<file path="src/rtl/gray_pkg.sv">
// Shared pixel-format definitions for the gray image pipeline (rgb2gray, gray_packer).
package gray_pkg;

  // Default gray pixel width in bits.
  localparam int unsigned WIDTH_DEFAULT = 8;

  // Default number of pixels packed per output word.
  localparam int unsigned LANES_DEFAULT = 4;

  // One gray pixel at the default width.
  typedef logic [WIDTH_DEFAULT-1:0] gray_t;

endpackage : gray_pkg

</file>
<file path="src/rtl/gray_packer_obuf.sv">
// Output holding register for gray_packer: keeps one packed word stable until
// the downstream side takes it.
//
// Ports:
//   clk_i, reset_i   clock, synchronous active-high reset
//   load_i           a word closes this cycle; capture data_i/keep_i/last_i
//   data_i/keep_i/last_i  the closing word
//   ready_i          downstream accepts the held word
//   valid_o/data_o/keep_o/last_o  registered output word
//   ready_o          upstream may hand over a pixel (combinational from ready_i)
module gray_packer_obuf
  import gray_pkg::*;
#(
  parameter int unsigned width_p = WIDTH_DEFAULT,
  parameter int unsigned lanes_p = LANES_DEFAULT
) (
  input  logic                       clk_i,
  input  logic                       reset_i,
  input  logic                       load_i,
  input  logic [width_p*lanes_p-1:0] data_i,
  input  logic [lanes_p-1:0]         keep_i,
  input  logic                       last_i,
  input  logic                       ready_i,
  output logic                       valid_o,
  output logic [width_p*lanes_p-1:0] data_o,
  output logic [lanes_p-1:0]         keep_o,
  output logic                       last_o,
  output logic                       ready_o
);

  localparam int unsigned DATA_W = width_p * lanes_p;

  logic              valid_q, valid_d;
  logic [DATA_W-1:0] data_q,  data_d;
  logic [lanes_p-1:0] keep_q, keep_d;
  logic              last_q,  last_d;

  // Free slot, or the held word leaves on this edge. Held low during reset.
  assign ready_o = !reset_i && (!valid_q || ready_i);

  // Next word: a close always wins, since it is only possible when ready_o=1.
  always_comb begin
    valid_d = valid_q;
    data_d  = data_q;
    keep_d  = keep_q;
    last_d  = last_q;
    if (load_i) begin
      valid_d = 1'b1;
      data_d  = data_i;
      keep_d  = keep_i;
      last_d  = last_i;
    end else if (valid_q && ready_i) begin
      valid_d = 1'b0;
    end
  end

  // Output register.
  always_ff @(posedge clk_i) begin
    if (reset_i) begin
      valid_q <= 1'b0;
      data_q  <= '0;
      keep_q  <= '0;
      last_q  <= 1'b0;
    end else begin
      valid_q <= valid_d;
      data_q  <= data_d;
      keep_q  <= keep_d;
      last_q  <= last_d;
    end
  end

  assign valid_o = valid_q;
  assign data_o  = data_q;
  assign keep_o  = keep_q;
  assign last_o  = last_q;

endmodule : gray_packer_obuf

</file>
<file path="src/rtl/gray_packer.sv">
// Packs lanes_p gray pixels into one wide word (lane 0 = first pixel = LSBs).
// last_i closes a word early; the partial word carries a lane mask in keep_o.
//
// Ports:
//   clk_i, reset_i   clock, synchronous active-high reset
//   gray_i, last_i, valid_i, ready_o   pixel input handshake
//   data_o, keep_o, last_o, valid_o, ready_i   packed word output handshake
module gray_packer
  import gray_pkg::*;
#(
  parameter int unsigned width_p = WIDTH_DEFAULT,
  parameter int unsigned lanes_p = LANES_DEFAULT
) (
  input  logic                       clk_i,
  input  logic                       reset_i,
  input  logic [width_p-1:0]         gray_i,
  input  logic                       last_i,
  input  logic                       valid_i,
  output logic                       ready_o,
  output logic [width_p*lanes_p-1:0] data_o,
  output logic [lanes_p-1:0]         keep_o,
  output logic                       last_o,
  output logic                       valid_o,
  input  logic                       ready_i
);

  localparam int unsigned DATA_W = width_p * lanes_p;
  localparam int unsigned CNT_W  = $clog2(lanes_p);
  localparam logic [CNT_W-1:0] CNT_MAX = CNT_W'(lanes_p - 1);

  logic [CNT_W-1:0]   cnt_q, cnt_d;
  logic [DATA_W-1:0]  acc_q, acc_d;

  logic               accept_c;
  logic               close_c;
  logic [DATA_W-1:0]  word_c;
  logic [lanes_p-1:0] keep_c;

  assign accept_c = valid_i && ready_o;
  assign close_c  = accept_c && (last_i || (cnt_q == CNT_MAX));

  // Accumulator with the incoming pixel merged into lane cnt; lanes above cnt
  // are already zero because the accumulator clears on every close.
  always_comb begin
    word_c = acc_q;
    keep_c = '0;
    for (int unsigned k = 0; k < lanes_p; k++) begin
      if (CNT_W'(k) == cnt_q) begin
        word_c[k*width_p +: width_p] = gray_i;
      end
      if (CNT_W'(k) <= cnt_q) begin
        keep_c[k] = 1'b1;
      end
    end
  end

  // Lane counter and accumulator update.
  always_comb begin
    cnt_d = cnt_q;
    acc_d = acc_q;
    if (accept_c) begin
      if (close_c) begin
        cnt_d = '0;
        acc_d = '0;
      end else begin
        cnt_d = cnt_q + CNT_W'(1);
        acc_d = word_c;
      end
    end
  end

  // Accumulator state.
  always_ff @(posedge clk_i) begin
    if (reset_i) begin
      cnt_q <= '0;
      acc_q <= '0;
    end else begin
      cnt_q <= cnt_d;
      acc_q <= acc_d;
    end
  end

  // Output holding register.
  gray_packer_obuf #(
    .width_p (width_p),
    .lanes_p (lanes_p)
  ) u_obuf (
    .clk_i   (clk_i),
    .reset_i (reset_i),
    .load_i  (close_c),
    .data_i  (word_c),
    .keep_i  (keep_c),
    .last_i  (last_i),
    .ready_i (ready_i),
    .valid_o (valid_o),
    .data_o  (data_o),
    .keep_o  (keep_o),
    .last_o  (last_o),
    .ready_o (ready_o)
  );

endmodule : gray_packer

</file>
<file path="config.mk">
export PLATFORM = asap7
export DESIGN_NAME = gray_packer
export DESIGN_NICKNAME = d
export VERILOG_FILES = /design/src/rtl/gray_pkg.sv /design/src/rtl/gray_packer_obuf.sv /design/src/rtl/gray_packer.sv
export SDC_FILE = /design/constraint.sdc
export NUM_CORES = 1
export LEC_CHECK = 0
export BUFFER_PORTS_ARGS = -buffer_cell BUFx2_ASAP7_75t_R
export CAP_MARGIN = 20
export CORE_AREA = 1 1 10.2 10.4
export CORNER = BC
export DETAILED_ROUTE_END_ITERATION = 8
export DIE_AREA = 0 0 11.2 11.4
export HOLD_SLACK_MARGIN = 6.0
export PLACE_DENSITY = 0.84
export RECOVER_POWER = 25
export SLEW_MARGIN = 15
export SYNTH_ARGS = -nofsm -noshare
export SYNTH_HDL_FRONTEND = slang
export SYNTH_SLANG_ARGS = --single-unit
</file>
<file path="constraint.sdc">
# times in ps, capacitances in fF
create_clock -name clk_i -period 490 [get_ports clk_i]
set_input_delay 122.5 -clock clk_i [delete_from_list [all_inputs] [get_ports clk_i]]
set_output_delay 122.5 -clock clk_i [all_outputs]
set_load 0.5 [all_outputs]
</file>
==> results.md, run 1 <==
- Status: finished clean
- Setup WS pre-CTS: about 65 ps
- Post-synthesis area per instance: roughly 0.13 um^2
- Vias: ~3.6k
- Placed Area: about 54 um^2
- Drt first pass iters: 3
- Root Buffer: BUFx2
- Clock power share: 0.404
- Synthesis-stage register bit count: between 70 and 80
- MaxCap Viol Count: 0
- Biggest area consumer among synthesized cells: DFFHQNx1
- CORE AREA: around 84 um^2
- Peak supply drop: roughly 2.6 mV
- Num CTS Buffers: 9
- Critical path class: in2reg
- Commonest non-fill, non-tap cells in the layout: DFFHQNx1 (72), BUFx2 (60), INVx1 (50), AOI21x1 (31), AO21x1 (29)
- Largest family of logic cells by synthesized area: compound AO/OA/AOI/OAI gates
- Worst-path cell chain: BUFx2 -> INVx1 -> OA211x2 -> NAND2x1 -> AOI211x1
- Final wirelength: 977 um
- Core Util, Final: 0.676
- Synth Instances: about 400
- Most common cell after layout, fill and taps aside: DFFHQNx1
- Sequential power share: 0.489
- Mapped Nets: 412
- NetSw: about 120 uW
- WL M2: 357 um
- Ys Warns: 1
- CP Launch Type: input pin
- M3 wire len: between 400 and 500 um
- CP Capture Type: register
- Largest delay contributor family on the critical path: compound AO/OA/AOI/OAI gates
- Pins over their slew limit: 0
- Share of cells above drive strength 1: 0.315
- Post-synthesis adder-cell area fraction: 0
- Post-synthesis simple-gate area fraction: 0.218
- Min-delay worst type: reg2reg
- Internal power: roughly 350 uW
- Worst-Skew Late Latency: around 50 ps
- Hold_ws: between 30 and 40 ps
- Critical-path top delay cell: NAND2x1
- Sequential fraction of the synthesis area: 0.410
- Die width: approximately 11 um
- CTS tree: built
- Global-route wire length before repair: around 1600 um
- WP data arrival: about 420 ps
- Die height: between 10 and 15 um
- Synth top area cells: DFFHQNx1 (41%), AOI21x1 (7.1%), AOI211x1 (6.8%)
- Pwr dens: about 8400 nW/um^2
- IO Count: 52
- Clk slew on worst S/H paths: between 30 and 40 ps
- DRT iter0 DRCs: 75
- Gpl congestion: roughly 0.55
- Resize count post-CTS: 0
- Compound-gate portion of the synthesized area: 0.272
- Die area: approximately 130 um^2
- Top cell type's share of synthesized area: 0.410
- Share of total power in combinational logic: 0.108
- Worst-Margin Slew: ~160 ps
- GR Overflow Total: 0
- Setup TNS: 0 ps
- CP peak stage delay: 100 ps
- Routed Antenna Nets: 0
- Switch share: 0.261
- Avg WL per Cell: approximately 2 um
- Hold Buf Count CTS: 0
- Total global-route track usage: 0.0951
- H-tree lvl count: 3
- Number of diodes: 0
- Relative max-transition margin: 0.497
- Initial Util: 0.612
- Num Clock Sinks: 72
- DRC Markers: 0
- Minimum clock period: around 380 ps
- FP Rows: 34
- Final period util: 0.777
- Max Root-Sink Buffers: 2
- Post-Route Skew: 5.64 ps
- Number of global-route vias before repair: between 3k and 4k
- M4 WL: around 81 um
- Postcts setup bufs: 0
- # nets final: about 440
- DR vias/cell: ~7
- PortBufs: ~50
- Final WS setup: roughly 110 ps
- RSZ-0062 raised after global routing: no
- Pleak: about 34 nW
- Post-Syn Area: around 51 um^2
- Largest net degree at the start of global routing: 43
- Unique masters post-synth: 22
- Max Clk Rate: between 2 and 3 GHz
- Crit path max fanout: about 40
- Final setup viols: 0
- Final instance area: between 50 and 60 um^2
- Post-synthesis xor/xnor area fraction: 0
- Final hold violation count: 0
- Crit path buffers/inverters: 2
- Post-DP HPWL: between 600 and 700 um
- Req. time, crit path: roughly 530 ps
- Syn-to-layout area delta: 10.4%
## cell type report
cell class / instances / area (um^2)
repair buffers: 56 / 4.16
flip-flops and latches: 72 / 21.0
clock inverters: 3 / 0.292
well taps: 68 / 1.98
multi-input cells: 241 / 25.1
inverters: 50 / 2.19
fillers: 428 / 27.2
clock buffers: 13 / 1.88
## power by group through the flow
stage          registers (mW)  clock network (mW)  logic, mW
6_report                0.232               0.191     0.0510
5_1_grt                 0.232               0.198     0.0532
4_1_cts                 0.232               0.191     0.0509
3_5_place_dp            0.240                   0     0.0507
3_3_place_gp            0.240                   0     0.0502
2_1_floorplan           0.240                   0     0.0423
## flip-flops by register name (all words and copies together) (netlist names)
register / flops
acc_q: 32
cnt_q: 2
u_obuf.data_o: 32
u_obuf.keep_o: 4
u_obuf.last_o: 1
u_obuf.valid_o: 1
## cells in the mapped netlist, drive strengths merged
cell and n:
OA211 5, NAND2 13, OAI22 8, INV 50
BUF 36, OR4 12, DFFHQN 72, AND4 10
NOR2 13, OR5 1, AO21 29, AOI21 31
AOI211 20, OR2 25, AND2 9, OR3 18
AND3 22, OA21 25
## worst register-to-register path: cells and delay by family, from the launching register on
family	cells	stage delay (ps)
compound gates	2	100
flops	1	47
simple gates	1	110
## stage by stage
stage	total power, mW	cells
detailed placement	0.291	487
CTS	0.473	503
global placement	0.291	487
global route	0.483	503
finish	0.474	503
floorplan	0.282	399
## per-layer routing
| layer | track usage | part of all wire | up-vias |
|---|---|---|---|
| M1 | - | - | 1414 |
| M2 | 0.209 | 0.37 | 1917 |
| M3 | 0.197 | 0.51 | 231 |
| M4 | 0.0213 | 0.083 | 52 |
| M5 | 0.0354 | 0.040 | 0 |
| M6 | 0 | 0 | 0 |
| M7 | 0 | 0 | - |
## path summary, 6_finish.rpt
| check | startpoint | depth (start not counted) | endpoint | slack (ps) |
|---|---|---|---|---|
| min | acc_q[31]$_SDFFE_PP0P_ | 1 | acc_q[31]$_SDFFE_PP0P_ | 38 |
| max reg2reg | u_obuf.valid_o$_SDFFE_PP0P_ | 3 | u_obuf.data_o[4]$_SDFFE_PP0P_ | 226 |
| min reg2reg | acc_q[31]$_SDFFE_PP0P_ | 1 | acc_q[31]$_SDFFE_PP0P_ | 38 |
| max | reset_i | 5 | u_obuf.data_o[4]$_SDFFE_PP0P_ | 109 |
## cells by family (layout without fill, tap and decap cells)
logic type             count (synthesis)  count (layout)
and+or+nand+nor                      123             123
DFF                                   72              72
AOI/OAI and AO/OA                    118             118
buffers and inverters                 86             122
Power figures use the tool's default switching activity.
==> run 2, diff against run 1 <==
--- a/config.mk
+++ b/config.mk
@@ -5,14 +5,15 @@
 export SDC_FILE = /design/constraint.sdc
 export NUM_CORES = 1
 export LEC_CHECK = 0
+export ABC_AREA = 1
 export BUFFER_PORTS_ARGS = -buffer_cell BUFx2_ASAP7_75t_R
 export CAP_MARGIN = 20
-export CORE_AREA = 1 1 10.2 10.4
+export CORE_AREA = 1 1 10.8 11
 export CORNER = BC
 export DETAILED_ROUTE_END_ITERATION = 8
-export DIE_AREA = 0 0 11.2 11.4
+export DIE_AREA = 0 0 11.8 12
 export HOLD_SLACK_MARGIN = 6.0
-export PLACE_DENSITY = 0.84
+export PLACE_DENSITY = 0.8
 export RECOVER_POWER = 25
 export SLEW_MARGIN = 15
 export SYNTH_ARGS = -nofsm -noshare
==> constraint.sdc (replaced) <==
# times in ps, capacitances in fF
create_clock -name clk_i -period 390 [get_ports clk_i]
set_input_delay 97.5 -clock clk_i [delete_from_list [all_inputs] [get_ports clk_i]]
set_output_delay 97.5 -clock clk_i [all_outputs]
set_load 0.5 [all_outputs]
==> run 2 against run 1 <==
Compared with the run above: non-clock buffer count is the same; count of clock-buffer cells in the layout is the same; flip-flop and latch count is the same; sequential power grew 28%; area after synthesis grew 7.8%; largest power group unchanged.
==> results.md, run 2 <==
- Commonest non-fill, non-tap cells in the layout: NAND2x1 (79), DFFHQNx1 (72), BUFx2 (61), AO21x1 (49), NOR2x1 (47)
- Max Clk Rate: roughly 3.6 GHz
- Status: finished clean
- Post-synthesis adder-cell area fraction: 0
- Setup TNS: 0 ps
- Die area: approximately 140 um^2
- Min-delay worst type: reg2reg
- Die height: ~12 um
- DRC Markers: 0
- Pleak: ~36 nW
- Resize count post-CTS: 0
- FP Rows: 36
- Post-synthesis area per instance: 0.123 um^2
- PortBufs: 51
- Most common cell after layout, fill and taps aside: NAND2x1
- Biggest area consumer among synthesized cells: DFFHQNx1
- Final period util: 0.709
- Crit. path cell count: 8
- Post-Syn Area: 55.3 um^2
- Gpl congestion: between 0.5 and 0.6
- Minimum clock period: 276 ps
- Sequential fraction of the synthesis area: 0.380
- Routed Antenna Nets: 0
- Pins over their slew limit: 0
- Syn-to-layout area delta: 9.07%
- MaxCap Viol Count: 0
- DRT iter0 DRCs: 81
- Post-synth ARST share: 0
- WHS Path Cells: 1
- Number of global-route vias before repair: between 3k and 4k
- Post-synthesis simple-gate area fraction: 0.272
- Critical-path top delay cell: AND2x2
- Num CTS Buffers: 9
- Final wirelength: 943 um
- Worst-path cell chain: BUFx2 -> INVx1 -> AOI21x1 -> BUFx3 -> NAND3x2 -> BUFx6f -> AND2x2 -> NOR2x1
- Critical path class: in2reg
- R2R setup slack: 125 ps
- Placed Area: roughly 60 um^2
- IO Count: 52
- Compound-gate portion of the synthesized area: 0.267
- Share of cells above drive strength 1: 0.229
- WP data arrival: around 310 ps
- CORE AREA: 95.0 um^2
- Synthesis-stage register bit count: between 70 and 80
- Pwr dens: approximately 9000 nW/um^2
- RSZ-0062 raised after global routing: no
- Total power: 543 uW
- DR vias/cell: 6.44
- Worst reg2reg path depth: 5
- Die width: 11.8 um
- Non-filler cells, final: between 500 and 600
- Vias: approximately 3.6k
- Root Buffer: BUFx2
- Req. time, crit path: ~430 ps
- Unique masters post-synth: 18
- Postcts setup bufs: 0
- Initial Util: 0.582
- Final hold violation count: 0
- Most common cell in the netlist: NAND2x1
- Max Root-Sink Buffers: 2
- Global-route wire length before repair: approximately 1600 um
- Total global-route track usage: 0.0849
- Number of diodes: 0
- Crit path buffers/inverters: 4
- Top cell type's share of synthesized area: 0.380
- Post-DP HPWL: just over 600 um
- GR Overflow Total: 0
- Final instance area: between 60 and 70 um^2
- Final setup viols: 0
- Crit path max fanout: 73
- CP Capture Type: register
- Ys Warns: 1
- Avg WL per Cell: between 1.5 and 2 um
- CTS tree: built
- Placed cell count: around 550
- Peak supply drop: 2.58 mV
- Post-synthesis xor/xnor area fraction: 0
- Post-synth top cells: NAND2x1 (79), DFFHQNx1 (72), AO21x1 (49)
- Drt first pass iters: 4
- Largest delay contributor family on the critical path: buffers and inverters
- # nets final: 500
- Worst-Margin Slew: 154 ps
- Top_reg_cell synth: DFFHQNx1
- Clk slew on worst S/H paths: roughly 22 ps
- CP peak stage delay: around 41 ps
- Hold Buf Count CTS: 0
- Num Clock Sinks: slightly above 70
- Synth top area cells: DFFHQNx1 (38%), NAND2x1 (13%), AOI21x1 (9.5%)
- Fillers: roughly 540
- Largest family of logic cells by synthesized area: simple AND/OR/NAND/NOR gates
- Mapped Nets: between 400 and 500
- CP Launch Type: input pin
- Largest net degree at the start of global routing: 74
- Post-Route Skew: around 4.0 ps
- Relative max-transition margin: 0.518
- H-tree lvl count: 3
- Worst-Skew Late Latency: roughly 46 ps
- Synth Instances: around 450
[run 2: changes by cell type in the layout (fill, tap and decap cells not counted), sizes merged, moves of 22 or more]
cell,delta
NOR2,+36
AND2,+25
AND3,-22
OR2,-25
OA21,-24
OAI21,+44
NAND2,+67
[run 2: metal layers]
layer | GRT usage | routed length, um | up-vias
M1 | - | - | 1489
M2 | 0.190 | 367 | 1928
M3 | 0.165 | 460 | 155
M4 | 0.0255 | 78 | 39
M5 | 0.0357 | 36 | 0
M6 | 0 | 0 | 0
M7 | 0 | 0 | -
[run 2: area by class of cell]
class,count,area (um^2),area share
Sequential cell,72,21.0,0.348
Inverter,44,2.00,0.0331
Tap cell,72,2.10,0.0348
Multi-Input combinational cell,304,29.8,0.494
Clock buffer,13,1.20,0.0198
Timing Repair Buffer,56,4.21,0.0699
[run 2: through the flow]
stage	setup WS [ps]	utilization	hold slack (ps)
after floorplan	127	-	35.4
after global placement	108	0.622	36.7
after detailed placement	106	0.622	37.0
after CTS	144	0.635	38.1
after global routing	132	0.635	39.4
final	114	0.635	38.0
[run 2: logic make-up after synthesis]
family                 after synthesis
AOI/OAI and AO/OA                  139
buffers and inverters               75
DFF                                 72
and+or+nand+nor                    165
[run 2: power by group]
group	internal [mW]	switching [mW]	leakage, nW	total, mW
clock	0.0634	0.0919	0.837	0.155
combinational	0.0375	0.0545	23.3	0.0921
sequential	0.289	0.00672	11.8	0.296
total	0.390	0.153	36.0	0.543
[run 2: final timing paths]
| path | from | endpoint |
|---|---|---|
| max | ready_i | u_obuf.data_o[19]$_SDFFE_PP0P_ |
| min | u_obuf.keep_o[0]$_SDFFE_PP0P_ | u_obuf.keep_o[0]$_SDFFE_PP0P_ |
| max reg2reg | cnt_q[1]$_SDFFE_PP0P_ | u_obuf.data_o[19]$_SDFFE_PP0P_ |
| min reg2reg | u_obuf.keep_o[0]$_SDFFE_PP0P_ | u_obuf.keep_o[0]$_SDFFE_PP0P_ |
